==> config.mk <==
export PLATFORM = asap7
export DESIGN_NAME = fetch_unit
export DESIGN_NICKNAME = d
export VERILOG_FILES = /design/src/rtl/fetch_pkg.sv /design/src/rtl/fetch_fifo.sv /design/src/rtl/fetch_unit.sv
export SDC_FILE = /design/constraint.sdc
export NUM_CORES = 1
export LEC_CHECK = 0
export BUFFER_PORTS_ARGS = -buffer_cell BUFx2_ASAP7_75t_R
export CORE_MARGIN = 1.2
export CORE_UTILIZATION = 45
export CORNER = BC
export CTS_CLUSTER_DIAMETER = 5
export CTS_CLUSTER_SIZE = 24
export DETAILED_ROUTE_END_ITERATION = 10
export PLACE_DENSITY = 0.66
export SETUP_SLACK_MARGIN = 40.0
export SLEW_MARGIN = 40
export SYNTH_ARGS = -nofsm -noshare
export SYNTH_HDL_FRONTEND = slang
export SYNTH_HIERARCHICAL = 1
export SYNTH_MINIMUM_KEEP_SIZE = 0
export SYNTH_SLANG_ARGS = --single-unit
==> constraint.sdc <==
# times in ps, capacitances in fF
create_clock -name clk -period 304 [get_ports clk]
set_input_delay 0 -clock clk [delete_from_list [all_inputs] [get_ports clk]]
set_output_delay 0 -clock clk [all_outputs]
set_load 1 [all_outputs]
==> src/rtl/fetch_pkg.sv <==
// Shared types and constants for the instruction fetch front end.
package fetch_pkg;
  localparam int          XLEN       = 32;
  localparam int          INSN_BYTES = 4;
  localparam logic [31:0] NOP_INSN   = 32'h00000013;

  typedef struct packed {
    logic [XLEN-1:0] pc;
    logic [XLEN-1:0] insn;
  } fetch_entry_t;

  function automatic logic [XLEN-1:0] align_pc(input logic [XLEN-1:0] a);
    return {a[XLEN-1:2], 2'b00};
  endfunction
endpackage

==> src/rtl/fetch_fifo.sv <==
// Prefetch FIFO: shift-register storage so the head is always a register output.
// Push and pop may coincide at any occupancy; flush empties it and wins over a push.
module fetch_fifo
  import fetch_pkg::*;
#(
  parameter int              DEPTH    = 2,
  parameter logic [XLEN-1:0] RESET_PC = '0,
  localparam int             CW       = $clog2(DEPTH + 1)
) (
  input  logic         clk_i,
  input  logic         rst_ni,
  input  logic         push_i,
  input  fetch_entry_t push_dat_i,
  input  logic         pop_i,
  input  logic         flush_i,
  output fetch_entry_t head_o,
  output logic [CW-1:0] count_o
);
  fetch_entry_t  mem_q [DEPTH];
  fetch_entry_t  mem_d [DEPTH];
  logic [CW-1:0] count_q, count_d;
  logic [CW-1:0] wr_idx;

  always_comb begin
    mem_d = mem_q;
    if (pop_i) begin
      for (int i = 0; i < DEPTH - 1; i++) mem_d[i] = mem_q[i+1];
    end
    // Write slot is computed after the shift so a full FIFO can push and pop together.
    wr_idx = count_q - CW'(pop_i);
    for (int i = 0; i < DEPTH; i++) begin
      if (push_i && wr_idx == CW'(i)) mem_d[i] = push_dat_i;
    end
    count_d = flush_i ? '0 : count_q + CW'(push_i) - CW'(pop_i);
  end

  always_ff @(posedge clk_i) begin
    if (!rst_ni) begin
      for (int i = 0; i < DEPTH; i++) mem_q[i] <= '{pc: RESET_PC, insn: NOP_INSN};
      count_q <= '0;
    end else begin
      mem_q   <= mem_d;
      count_q <= count_d;
    end
  end

  assign head_o  = mem_q[0];
  assign count_o = count_q;

  a_no_overflow: assert property (@(posedge clk_i) disable iff (!rst_ni)
    !(push_i && !pop_i && count_q == CW'(DEPTH)));
endmodule

==> src/rtl/fetch_unit.sv <==
// Fetch front end: owns the PC, issues credit-limited in-order requests, drops stale responses.
// Optional FETCH_PERF_EN adds perf_fetched / perf_stall counters.
module fetch_unit
  import fetch_pkg::*;
#(
  parameter logic [31:0] RESET_PC = 32'h00000000,
  parameter int          DEPTH    = 2
) (
  input  logic        clk,
  input  logic        reset,
  output logic        imem_req_valid,
  input  logic        imem_req_ready,
  output logic [31:0] imem_req_addr,
  input  logic        imem_rsp_valid,
  input  logic [31:0] imem_rsp_data,
  input  logic        redirect_valid,
  input  logic [31:0] redirect_pc,
  output logic        inst_valid,
  input  logic        inst_ready,
  output logic [31:0] inst_pc,
`ifdef FETCH_PERF_EN
  output logic [31:0] perf_fetched,
  output logic [31:0] perf_stall,
`endif
  output logic [31:0] inst_data
);
  localparam int          CW      = $clog2(DEPTH + 1);
  localparam logic [CW:0] DEPTH_C = (CW + 1)'(DEPTH);

  logic [31:0]   pc_q, pc_d, rsp_pc_q, rsp_pc_d;
  logic [CW-1:0] out_q, out_d, drop_q, drop_d;
  logic [CW-1:0] fifo_cnt;
  logic [CW:0]   credit_used;
  logic          req_fire, rsp_fire, push, pop;
  fetch_entry_t  head;

  // Credits cover both in-flight requests and buffered words, so the FIFO cannot overflow.
  assign credit_used    = {1'b0, out_q} + {1'b0, fifo_cnt};
  assign imem_req_valid = reset && !redirect_valid && (credit_used < DEPTH_C);
  assign imem_req_addr  = pc_q;
  assign req_fire       = imem_req_valid && imem_req_ready;

  assign rsp_fire = reset && imem_rsp_valid;
  assign push     = rsp_fire && !redirect_valid && (drop_q == '0);

  assign inst_valid = reset && (fifo_cnt != '0);
  assign inst_pc    = head.pc;
  assign inst_data  = head.insn;
  assign pop        = inst_valid && inst_ready;

  always_comb begin
    out_d = out_q + CW'(req_fire) - CW'(rsp_fire);
    if (redirect_valid) begin
      // Everything still in flight after this cycle belongs to the old path.
      drop_d   = out_d;
      pc_d     = align_pc(redirect_pc);
      rsp_pc_d = align_pc(redirect_pc);
    end else begin
      drop_d   = (rsp_fire && drop_q != '0) ? drop_q - CW'(1) : drop_q;
      pc_d     = req_fire ? pc_q + 32'(INSN_BYTES) : pc_q;
      rsp_pc_d = push ? rsp_pc_q + 32'(INSN_BYTES) : rsp_pc_q;
    end
  end

  always_ff @(posedge clk) begin
    if (!reset) begin
      pc_q     <= RESET_PC;
      rsp_pc_q <= RESET_PC;
      out_q    <= '0;
      drop_q   <= '0;
    end else begin
      pc_q     <= pc_d;
      rsp_pc_q <= rsp_pc_d;
      out_q    <= out_d;
      drop_q   <= drop_d;
    end
  end

  fetch_fifo #(
    .DEPTH   (DEPTH),
    .RESET_PC(RESET_PC)
  ) u_fifo (
    .clk_i     (clk),
    .rst_ni    (reset),
    .push_i    (push),
    .push_dat_i('{pc: rsp_pc_q, insn: imem_rsp_data}),
    .pop_i     (pop),
    .flush_i   (redirect_valid),
    .head_o    (head),
    .count_o   (fifo_cnt)
  );

`ifdef FETCH_PERF_EN
  logic [31:0] perf_fetched_q, perf_stall_q;

  always_ff @(posedge clk) begin
    if (!reset) begin
      perf_fetched_q <= '0;
      perf_stall_q   <= '0;
    end else begin
      if (push) perf_fetched_q <= perf_fetched_q + 32'd1;
      if (inst_ready && !inst_valid) perf_stall_q <= perf_stall_q + 32'd1;
    end
  end

  assign perf_fetched = perf_fetched_q;
  assign perf_stall   = perf_stall_q;
`endif
endmodule

; ---- After elaboration in Yosys (flattened, before gate mapping)
; Index checks and enable logic that the tools add are counted.
[totals]
input_bits = 70
wordCells = 52
regBits = 198
output_inout_bits = 98
[classes]
n_mux = 8
n_addsub = 9
bitwise = 1
n_reduce_logical = 21
n_eq_ne = 1
n_lt_le_gt_ge = 1
[op_table]
columns = op, count
row1 = 32-bit 2-to-1 mux, 4
row2 = 64-bit 2-to-1 mux, 2
row3 = "32-bit by 3-bit adder with 32-bit output, second input constant", 2
row4 = 2-bit nonzero test, 6
row5 = 1-bit logical AND, 11
row6 = 2-bit by 1-bit subtractor with 2-bit output, 3
row7 = 2-bit by 1-bit adder with 2-bit output, 2
row8 = 2-bit zero test, 2
row9 = 2-bit 2-to-1 mux, 2
row10 = 2-bit by 2-bit adder with 3-bit output, 1
row11 = "3-bit by 2-bit < comparator with 1-bit output, second input constant", 1
row12 = "2-bit by 1-bit == test with 1-bit output, second input constant", 1
row13 = 2-bit OR reduction, 1
row14 = "2-bit by 1-bit subtractor with 2-bit output, second input constant", 1
row15 = 1-bit zero test, 1
row16 = 1-bit inverter, 1

; ---- Depth between registers and ports, before layout
; Gate-level depths: netlist (run 1).
[logic_depth]
ltp_word = 7
mapped_depth = 10
mapped_depth_nobuf = 7

; ---- Modules after synthesis
; The synthesis (run 1) kept the hierarchy.
[by_module_without_submodules]
columns = mod, n_inst, cells_per_inst, seq_area_each_um2, area_each_um2
row1 = fetch_fifo, 1, 795, 37.908, 93.312
row2 = fetch_unit, 1, 510, 18.662, 59.049

; ---- Worst setup path before layout (run 1)
; OpenSTA, ideal clock, no wires.
[synth_path]
path_kind = flip-flop to flip-flop
from = register pc_q[2], in the netlist imem_req_addr[2]
to = register pc_q[30], in the netlist imem_req_addr[30]
required_time_ps = 294.8
path_buffers = 1
period_less_slack_ps = 257.7
stages_incl_launch_ff = 8
setup_time_ps = 9.2
slack_ps = 46.3
arrival_ps = 248.5
path_cell_list = DFFHQNx1 OR5x1 BUFx6f OR4x2 OR4x2 OR5x1 XNOR2x1 AO32x1
[synth_via]
elab_chain_len = 3
[synth_rtl]
columns = element, line_no
row1 = "start, declared", fetch_unit.sv:30  ; logic [31:0] pc_q, pc_d, rsp_pc_q, rsp_pc_d;
row2 = "start signal, assigned", fetch_unit.sv:72  ; pc_q <= pc_d;
row3 = 32-bit by 3-bit adder with 32-bit output, fetch_unit.sv:60  ; pc_d = req_fire ? pc_q + 32'(INSN_BYTES) : pc_q;
row4 = 32-bit 2-to-1 mux, fetch_unit.sv:60
row5 = 32-bit 2-to-1 mux, fetch_unit.sv:53  ; if (redirect_valid) begin
; No other way between the ends. The select of a mux whose other input is x is not followed.
; A chain may end at the register's enable or synchronous reset.

; ---- Worst setup path after layout (run 1)
[layout_path]
from = register u_fifo.count_q[0], in the netlist u_fifo/count_o[0]
to = register u_fifo.mem_q (netlist bit u_fifo/head_o[8])
[layout_via]
elab_chain_len = 7
elab_cells_between_ends = 8
cone_classes = add/sub (1) / mux (1) / reduce/logical (6)
[layout_rtl]
columns = element, line_no
row1 = "start, declared", fetch_fifo.sv:21  ; logic [CW-1:0] count_q, count_d;
row2 = "start signal, assigned", fetch_fifo.sv:43  ; count_q <= count_d;
row3 = 2-bit nonzero test *, fetch_unit.sv:46  ; assign inst_valid = reset && (fifo_cnt != '0);
row4 = 1-bit logical AND *, fetch_unit.sv:46
row5 = 1-bit logical AND *, fetch_unit.sv:49  ; assign pop = inst_valid && inst_ready;
row6 = via pop, fetch_unit.sv:34  ; logic req_fire, rsp_fire, push, pop;
row7 = 2-bit by 1-bit subtractor with 2-bit output, fetch_fifo.sv:30  ; wr_idx = count_q - CW'(pop_i);
row8 = 2-bit zero test, fetch_fifo.sv:32  ; if (push_i && wr_idx == CW'(i)) mem_d[i] = push_dat_i;
row9 = 1-bit logical AND, fetch_fifo.sv:32
row10 = 64-bit 2-to-1 mux or 2-bit nonzero test (tied branches), n/a
row11 = "end signal, assigned", fetch_fifo.sv:42  ; mem_q <= mem_d;
row12 = "end, declared", fetch_fifo.sv:19  ; fetch_entry_t mem_q [DEPTH];
; Mark *: on every way through the listed nets, which the timed path passes. The rest lies on a longest branch.

==> impl_results.md, run 1 <==
* Die X at 20.80 µm
* PwrDens at 12110 nW/µm²
* Hpwl dp at 2.206 mm
* Util after Layout at 0.5680
* DR iter-0 viols at 320
* Routability cong. at 0.5615
* Worst min-delay path class: in2reg
* # clock sinks at 194
* IO Count at approximately 170
* Mapped Cells at between 1000 and 1500
* Most frequent cells in the layout: 464 x BUFx2, 200 x INVx1, 192 x DFFHQNx1
* Slack of the critical path at around 35 ps
* Core footprint at 331.2 µm²
* YS warnings at 33
* Max transition margin at 0.4218
* Hold Vio Cnt, Final at 0
* Total track usage at 0.09994
* Min Tclk post-route at 268.6 ps
* Setup crit start kind: register
* GRT overflow at 0
* Commonest non-fill, non-tap cell in the layout: BUFx2
* Largest net degree at the start of global routing at 151
* Pleak at ~130 nW
* Area Growth Syn to Fin at 23.45%
* Final Skew at 4.603 ps
* Yosys cell types at 33
* Initial core utilization at 0.4601
* DRT Pass-1 Iters at 4
* Sequential fraction of the synthesis area at 0.3713
* H-tree depth at 4
* Root buffer cell: BUFx4
* Die area at 432.6 µm²
* Ratio of cells with drive above 1 in the final layout at 0.4719
* Final setup vio count at 0
* Peak Freq at about 3700 MHz
* # port buffers at 163
* RSZ-0062 raised after global routing: no
* Vias at approximately 13000
* FFs w/ async S/R, synth at 0
* R2R setup slack at 35 ps
* Clk buf depth at 2
* Crit path max fanout at between 60 and 70
* CTS clock-pin slew for the worst setup and hold paths at 15 ps
* Detailed-route DRC error count at 0
* Routed wire length at 3.626 mm
* Critical path arrival at 328 ps
* Final worst-path cycle share at 0.8836
* Post-route ant nets at 0
* Top FF cell, synth: DFFHQNx1
* Die height at 20.80 µm
* Worst Path Required at 364 ps
* Design Power at 2.278 mW
* Leading area contributor after synthesis: DFFHQNx1
* Routed wire per std cell at around 2.0 µm
* Avg Synthesized Cell Area at around 0.12 µm²
* TritonCTS clock tree: built
* Worst slack, placed at approximately 37 ps
* Maximum vdd drop at 0.005236 V
* Outcome: finished, final reports clean
* TNS Setup at 0 ps
* Non-filler cells, final at 1806
* Critical path capture point type: register
* Mapped Area at approximately 150 µm²
* Multi-input gate area at 74.64 µm²
* Yosys reg bits at 194
* Pins Over Slew Limit at 0
* Sequential Area at 56.60 µm²
* Num CTS Buffers at 17
* # fillers at 1713
* Max-cap viol count at 0
* Via/cell ratio at 7.043
* Antenna diode count at 0
* Top cells by area, synth: DFFHQNx1 37%, OA211x2 9.6%, AO21x1 9.2%
* Rows at 67
* Vias in the first global route at 11590
* First-pass GRT wire length at 5.735 mm
* Post-synth top area share at 0.3713
* Worst-Skew Late Latency at 65 ps
* NumNets Final at about 1700
* Worst-margin pin slew at 185.0 ps
* Placed cells at 1466
* CP Class: reg2reg
-- kinds of logic (layout without fill, tap and decap cells) --
group                     after synthesis  after routing  share of synthesized area
other                                   1              6                  0.0002871
DFF                                   194            194                     0.3713
xor gates and xnor gates               24             24                    0.02545
AOI/OAI and AO/OA                     381            381                     0.2574
buffers and inverters                 364            726                     0.1414
and+or+nand+nor                       341            341                     0.2041
-- state kept, by name, indices dropped and copies added (netlist names) --
name            cells
drop_q              2
rsp_pc_q           30
out_q               2
u_fifo/count_o      2
u_fifo/mem_q       64
imem_req_addr      30
u_fifo/head_o      64
-- layout make-up --
type / count / area share
Tap cell: 134 / 0.02077
Tie cell: 6 / 0.001395
Multi-Input combinational cell: 746 / 0.3968
Clock buffer: 20 / 0.02318
Sequential cell: 194 / 0.3009
Clock inverter: 12 / 0.01240
Timing Repair Buffer: 492 / 0.1974
Inverter: 202 / 0.04713
-- cells in the mapped netlist (2+ instances only) --
cell / n
BUFx3: 20
OR2x2: 11
OA21x2: 42
AO21x1: 160
OR4x1: 26
BUFx6f: 8
OR3x4: 5
BUFx2: 134
AND4x1: 8
NOR2x1: 23
INVx2: 2
AOI21x1: 13
OR3x1: 36
AO22x1: 2
AND3x1: 91
OR5x1: 11
NAND2x1: 80
INVx1: 200
OA211x2: 126
DFFHQNx1: 194
OAI21x1: 12
AND2x2: 45
OR4x2: 2
AO32x1: 25
XNOR2x2: 21
-- critical path, stage by stage, from the launching register on --
cell	delay (ps)
DFFHQNx2	48
INVx1	13
OA21x2	20
AND2x4	17
BUFx6f	14
BUFx16f	20
BUFx16f	25
OA211x2	47
AO21x1	16
-- worst paths after layout --
check                     from                end  cells past startpoint
max          u_fifo/count_o[0]   u_fifo/head_o[8]                      8
min            redirect_pc[31]  imem_req_addr[31]                      6
max reg2reg  u_fifo/count_o[0]   u_fifo/head_o[8]                      8
min reg2reg    u_fifo/mem_q[0]    u_fifo/mem_q[0]                      2
-- report_power, final --
group / leakage (nW) / switching, mW / internal (mW)
sequential: 31.6 / 0.0345 / 1.01
combinational: 93.9 / 0.167 / 0.206
clock: 5.25 / 0.417 / 0.439
total: 131 / 0.619 / 1.66
-- stage by stage --
step / cell area, µm² / hold WS [ps]
after floorplan: 152.6 / 2.628
after global placement: 158.0 / 17.91
after detailed placement: 158.0 / 17.97
after CTS: 186.6 / -3.730
after global routing: 188.1 / 0.9872
final: 188.1 / 4.721
-- timing repair --
action,4_1_cts,5_1_grt
resized for setup,0,9
setup buffers,0,4
setup endpoints to repair,0,78
endpoints found under the hold margin,130,2
hold buffers,300,2
-- layer usage --
metal	GRT usage	routed length, µm
M7	0	0
M3	0.1989	1721
M6	0	0
M5	0.01922	70
M4	0.02736	352
M2	0.2392	1481
No activity file was read; power rests on OpenSTA's default activity.
==> run 2, diff against run 1 <==
==> constraint.sdc (replaced) <==
# times in ps, capacitances in fF
create_clock -name clk -period 304 [get_ports clk]
set_input_delay 60.8 -clock clk [delete_from_list [all_inputs] [get_ports clk]]
set_output_delay 60.8 -clock clk [all_outputs]
set_load 1 [all_outputs]
==> run 2 against run 1 <==
Net effect:
- maximum frequency grew 3.4%
- hold slack improved by 3.1 ps
- combinational power decreased by 23%
- cell count is 17% lower
- critical path depth is 2 lower
- clock power is 6.0% higher
- sequential power hardly changed
- via count shrank 12%
- sequential share of layout area increased by 4.1 points
- highest routed layer unchanged
==> impl_results.md, run 2 (same netlist as run 1, synthesis figures left out) <==
* Die area at about 430 µm²
* Die X at 20.80 µm
* Final setup vio count at 0
* Initial core utilization at 0.4601
* Ratio of cells with drive above 1 in the final layout at 0.3547
* Outcome: finished, final reports clean
* Critical path's slowest cell: DFFHQNx1
* Setup crit start kind: register
* WL M3 at 1.513 mm
* First-pass GRT wire length at between 5 and 6 mm
* Multi-input gate area at 74.43 µm²
* Pins Over Slew Limit at 0
* Largest net degree at the start of global routing at 146
* Worst slack, placed at between 10 and 15 ps
* Vias at 11240
* Hpwl dp at 2.246 mm
* Routability cong. at 0.5595
* Final Skew at 5.421 ps
* Root buffer cell: BUFx4
* Critical path arrival at 320 ps
* Final worst-path cycle share at 0.8547
* Critical path capture point type: register
* GRT overflow at 0
* Crit path max fanout at 70
* Min Tclk post-route at 259.8 ps
* Clk buf depth at 2
* Sequential Area at about 57 µm²
* H-tree depth at 4
* Most frequent cells in the layout: 200 x INVx1, 193 x DFFHQNx1, 163 x BUFx2
* PwrDens at 13550 nW/µm²
* Worst-margin pin slew at 161.3 ps
* Detailed-route DRC error count at 0
* Area Growth Syn to Fin at 8.765%
* # clock sinks at 194
* RSZ-0062 raised after global routing: no
* Maximum vdd drop at 0.005001 V
* # port buffers at 163
* DRT Pass-1 Iters at 6
* Post-route ant nets at 0
* Slack of the critical path at 44.17 ps
* Routed wire length at around 3.3 mm
* Commonest non-fill, non-tap cell in the layout: INVx1
* Total track usage at 0.09122
* CP Class: reg2reg
* R2R setup slack at 44 ps
* Num CTS Buffers at 17
* Pleak at 116.6 nW
* CP Cell Sequence: INVx1 -> OA21x2 -> AND2x4 -> BUFx4 -> OA211x2 -> AO21x1
* CTS clock-pin slew for the worst setup and hold paths at 14 ps
* DR iter-0 viols at ~420
* Antenna diode count at 0
* Max-cap viol count at 0
* CP max stage delay at 52 ps
* NumNets Final at 1430
* TritonCTS clock tree: built
* Max transition margin at 0.4961
* Worst Path Required at 365 ps
* Core footprint at 331.2 µm²
* Max layer used: M5
* # fillers at between 1500 and 2000
* Vias in the first global route at between 10000 and 15000
* Routed wire per std cell at 2.206 µm
* Hold_buf cts at 0
* Hold Vio Cnt, Final at 0
* Length of routed wiring on M2 at roughly 1.4 mm
* M4 WL post-DR at 336 µm
* Die height at 20.80 µm
* Via/cell ratio at 7.457
* Worst min-delay path class: in2reg
* Worst-Skew Late Latency at 66 ps
* Peak Freq at 3849 MHz
* IO Count at about 170
* Rows at 67
* TNS Setup at 0 ps
## run 2: changes by cell type in the layout (fill, tap and decap cells not counted), sizes merged
| cell | previous run | this run |
|---|---|---|
| CKINVDC | 5 | 1 |
| BUF | 512 | 217 |
## run 2: routing by layer
metal,GRT usage,vias up
M1,-,4463
M2,0.2246,6025
M3,0.1717,676
M4,0.02655,73
M5,0.02230,0
M6,0,0
M7,0,-
## run 2: metrics by stage
| step | area, µm² | cells | util | hold slack, ps | power, mW |
|---|---|---|---|---|---|
| floorplan | 152.9 | 1310 | - | 48.96 | 1.308 |
| global placement | 158.7 | 1471 | 0.4793 | 50.63 | 1.367 |
| detailed placement | 158.7 | 1471 | 0.4793 | 51.04 | 1.368 |
| CTS | 165.2 | 1504 | 0.4987 | 6.798 | 2.253 |
| global route | 165.7 | 1507 | 0.5004 | 5.600 | 2.298 |
| finish | 165.7 | 1507 | 0.5004 | 7.805 | 2.246 |
## run 2: layout make-up
cell class / instances / share of cell area
Multi-Input combinational cell: 746 / 0.4491
Timing Repair Buffer: 193 / 0.09256
Tap cell: 134 / 0.02358
Tie cell: 6 / 0.001584
Sequential cell: 194 / 0.3415
Clock inverter: 8 / 0.006687
Clock buffer: 24 / 0.03150
Inverter: 202 / 0.05349
## run 2: timing repair
| action | 4_1_cts | 5_1_grt |
|---|---|---|
| setup endpoints to repair | 1 | 41 |
| pin swaps | 0 | 0 |
| setup buffers | 1 | 2 |
| resized for setup | 2 | 4 |
## run 2: final timing paths
path / to / depth (start not counted) / start
max: u_fifo/head_o[11] / 6 / u_fifo/count_o[0]
min: rsp_pc_q[8] / 2 / redirect_pc[8]
max reg2reg: u_fifo/head_o[11] / 6 / u_fifo/count_o[0]
min reg2reg: drop_q[1] / 2 / drop_q[1]
## run 2: worst max-delay path, delay by kind of cell, from the launching register on
family | cells | cell delay [ps]
compound gates | 3 | 86
buf+inv | 2 | 58
simple gates | 1 | 17
flops | 1 | 52
## run 2: where the power goes
part	switching (mW)	leakage (nW)	total, mW	internal [mW]
registers	0.0344	31.6	1.05	1.02
clock network	0.399	5.77	0.907	0.508
logic	0.145	79.3	0.289	0.145
total	0.578	117	2.25	1.67
==> run 3, diff against run 2 <==
CORE_MARGIN = default   (was 1.2)
SLEW_MARGIN = 30   (was 40)
SYNTH_HIERARCHICAL = default   (was 1)
SYNTH_MINIMUM_KEEP_SIZE = default   (was 0)
==> run 3 against run 2 <==
Net effect:
- register-to-register slack better by 2 ps
- hold slack better by 3.2 ps
- critical path depth stayed put
- clock skew is 0.46 ps lower
- non-clock buffer count down 4
- clock-buffer cell count down 3
- via count shrank 4.1%
- first-iteration DRC count is 32% lower
- routed wire length shrank 7.0%
- sequential share of layout area down 0.39 points
- sequential power shrank 4%
- synthesized cell count down 5.6%
==> impl_results.md, run 3 <==
* Max-cap viol count at 0
* Most frequent cells in the layout: 189 x DFFHQNx1, 160 x BUFx2, 139 x INVx1, 139 x NAND2x1, 138 x OA211x2
* Outcome: finished, final reports clean
* Critical path capture point type: register
* Rows at between 60 and 70
* Area Growth Syn to Fin at 9.694%
* Final Skew at slightly below 5 ps
* Num CTS Buffers at 17
* Top cells by area, synth: DFFHQNx1 37%, OA211x2 11%, NAND2x1 8.1%
* Sequential fraction of the synthesis area at 0.3702
* Sequential power share at 0.460
* Hold_buf cts at 0
* Worst min-delay path class: in2reg
* Critical path's slowest cell: DFFHQNx1
* CP Class: reg2reg
* Hpwl dp at 2.081 mm
* Initial core utilization at 0.4546
* Synth cell count leaders: 190 x DFFHQNx1, 154 x BUFx2, 139 x INVx1, 139 x NAND2x1, 138 x OA211x2
* Maximum vdd drop at 0.005274 V
* WL M3 at 1.327 mm
* Hold Vio Cnt, Final at 0
* Top-count cell post-synth: DFFHQNx1
* Yosys reg bits at 190
* IO Count at 168
* CP max stage delay at 51 ps
* Peak Freq at slightly below 4000 MHz
* Comb power frac at 0.117
* CP Cell Sequence: AND4x1 -> AND2x2 -> OAI21x1 -> BUFx24 -> NAND2x1 -> OA211x2
* Vias in the first global route at 9375
* Die height at 20.24 µm
* Crit path max fanout at 88
* Detailed-route DRC error count at 0
* RSZ-0062 raised after global routing: no
* Largest net degree at the start of global routing at 121
* Clock network fraction of total power at 0.423
* Pint at 1.632 mW
* Total track usage at 0.09030
* P_sw at 0.5688 mW
* Core footprint at 329.2 µm²
* Mapped Cells at 1232
* TNS Setup at 0 ps
* CTS clock-pin slew for the worst setup and hold paths at 15 ps
* Placed cells at 1394
* Post-route ant nets at 0
* Vias at 10780
* Yosys cell types at 40
* Pleak at 114.2 nW
* Commonest non-fill, non-tap cell in the layout: DFFHQNx1
* Ratio of cells with drive above 1 in the final layout at 0.4603
* Util after Layout at 0.4986
* Via/cell ratio at 7.532
* GRT overflow at 0
* First-pass GRT wire length at 4.820 mm
* Final worst-path cycle share at 0.8467
* Pins Over Slew Limit at 0
* Net Sw Frac at 0.2585
* Post-synth top area share at 0.3702
* DR iter-0 viols at 286
* H-tree depth at 4
* FFs w/ async S/R, synth at 0
* Routed wire length at 3.092 mm
* # clock sinks at 190
* Top FF cell, synth: DFFHQNx1
* Worst-margin pin slew at 142.6 ps
* Leading area contributor after synthesis: DFFHQNx1
* # port buffers at ~160
* PwrDens at 13410 nW/µm²
* Die area at approximately 400 µm²
* Clk buf depth at 2
* TritonCTS clock tree: built
* Antenna diode count at 0
* Die X at 20.24 µm
* M4 WL post-DR at 319 µm
* DRT Pass-1 Iters at 4
* Root buffer cell: BUFx4
* Avg Synthesized Cell Area at approximately 0.12 µm²
* Min Tclk post-route at 257.4 ps
* Worst-Skew Late Latency at ~65 ps
* Final setup vio count at 0
* Routed wire per std cell at 2.161 µm
* Critical path arrival at 313 ps
* Worst Path Required at 359 ps
* Max transition margin at 0.5544
* NumNets Final at 1354
* YS warnings at 1
* Setup crit start kind: register
* Routability cong. at 0.5342
* Length of routed wiring on M2 at 1.369 mm
* Mapped Area at 149.6 µm²
* Non-filler cells, final at 1431
## run 3: changes by cell type in the layout (fill, tap and decap cells not counted), sizes merged, moves of 12 or more
| cell | delta |
|---|---|
| AND2 | +48 |
| AO21 | -142 |
| NAND2 | +59 |
| OA21 | +59 |
| INV | -62 |
| OA211 | +12 |
| AO32 | -12 |
| AND3 | -58 |
## run 3: final cells by class
| class | instances | area, µm² |
|---|---|---|
| Tap cell | 134 | 3.907 |
| Fill cell | 1671 | 165.0 |
| Clock inverter | 11 | 1.823 |
| Inverter | 139 | 6.080 |
| Tie cell | 4 | 0.1750 |
| Sequential cell | 190 | 55.42 |
| Timing Repair Buffer | 189 | 15.19 |
| Clock buffer | 21 | 5.118 |
| Multi-Input combinational cell | 743 | 76.44 |
## run 3: metal layers
metal / GRT usage / vias up
M4: 0.02668 / 81
M2: 0.2401 / 5775
M1: - / 4258
M5: 0.02237 / 2
M6: 0 / 0
M3: 0.1554 / 663
M7: 0 / -
## run 3: power groups by stage
stage	combinational [mW]	clock [mW]	sequential (mW)
2_1_floorplan	0.205	0	1.04
3_3_place_gp	0.254	0	1.04
3_5_place_dp	0.256	0	1.04
4_1_cts	0.256	0.939	1.01
5_1_grt	0.270	0.966	1.01
6_report	0.257	0.931	1.01
## run 3: final timing paths
check / from / slack [ps] / end / depth (start not counted)
max: drop_q[0] / 47 / u_fifo.mem_q[3] / 6
min: imem_rsp_data[0] / 11 / u_fifo.mem_q[0] / 2
max reg2reg: drop_q[0] / 47 / u_fifo.mem_q[3] / 6
min reg2reg: u_fifo.mem_q[0] / 48 / u_fifo.mem_q[0] / 2
## run 3: what timing repair did
action | CTS | global route
resized for setup | 1 | 0
setup buffers | 0 | 4
setup endpoints to repair | 1 | 1
## run 3: worst max-delay path, delay by kind of cell, from the launching register on
kind	cells	cell delay [ps]
AND/OR/NAND/NOR	3	96
flip-flops	1	51
AO/OA/AOI/OAI	2	42
buffers and inverters	1	28
## run 3: cell families (layout without fill, tap and decap cells)
| group | Yosys count | in the layout | synth area share |
|---|---|---|---|
| AND/OR/NAND/NOR | 405 | 405 | 0.2467 |
| AO/OA/AOI/OAI | 322 | 322 | 0.2462 |
| buffers and inverters | 298 | 360 | 0.1194 |
| flip-flops | 190 | 190 | 0.3702 |
| XOR/XNOR | 16 | 16 | 0.01715 |
| other | 1 | 4 | 0.0002923 |
## run 3: per-stage QoR
step	area (µm²)	hold slack [ps]	total power [mW]	setup slack [ps]
CTS	163.5	7.717	2.209	42.45
global placement	156.5	47.06	1.299	20.86
detailed placement	156.5	47.05	1.300	20.09
floorplan	149.8	45.71	1.244	60.81
finish	164.2	11.04	2.201	46.61
global route	164.2	7.436	2.250	40.37
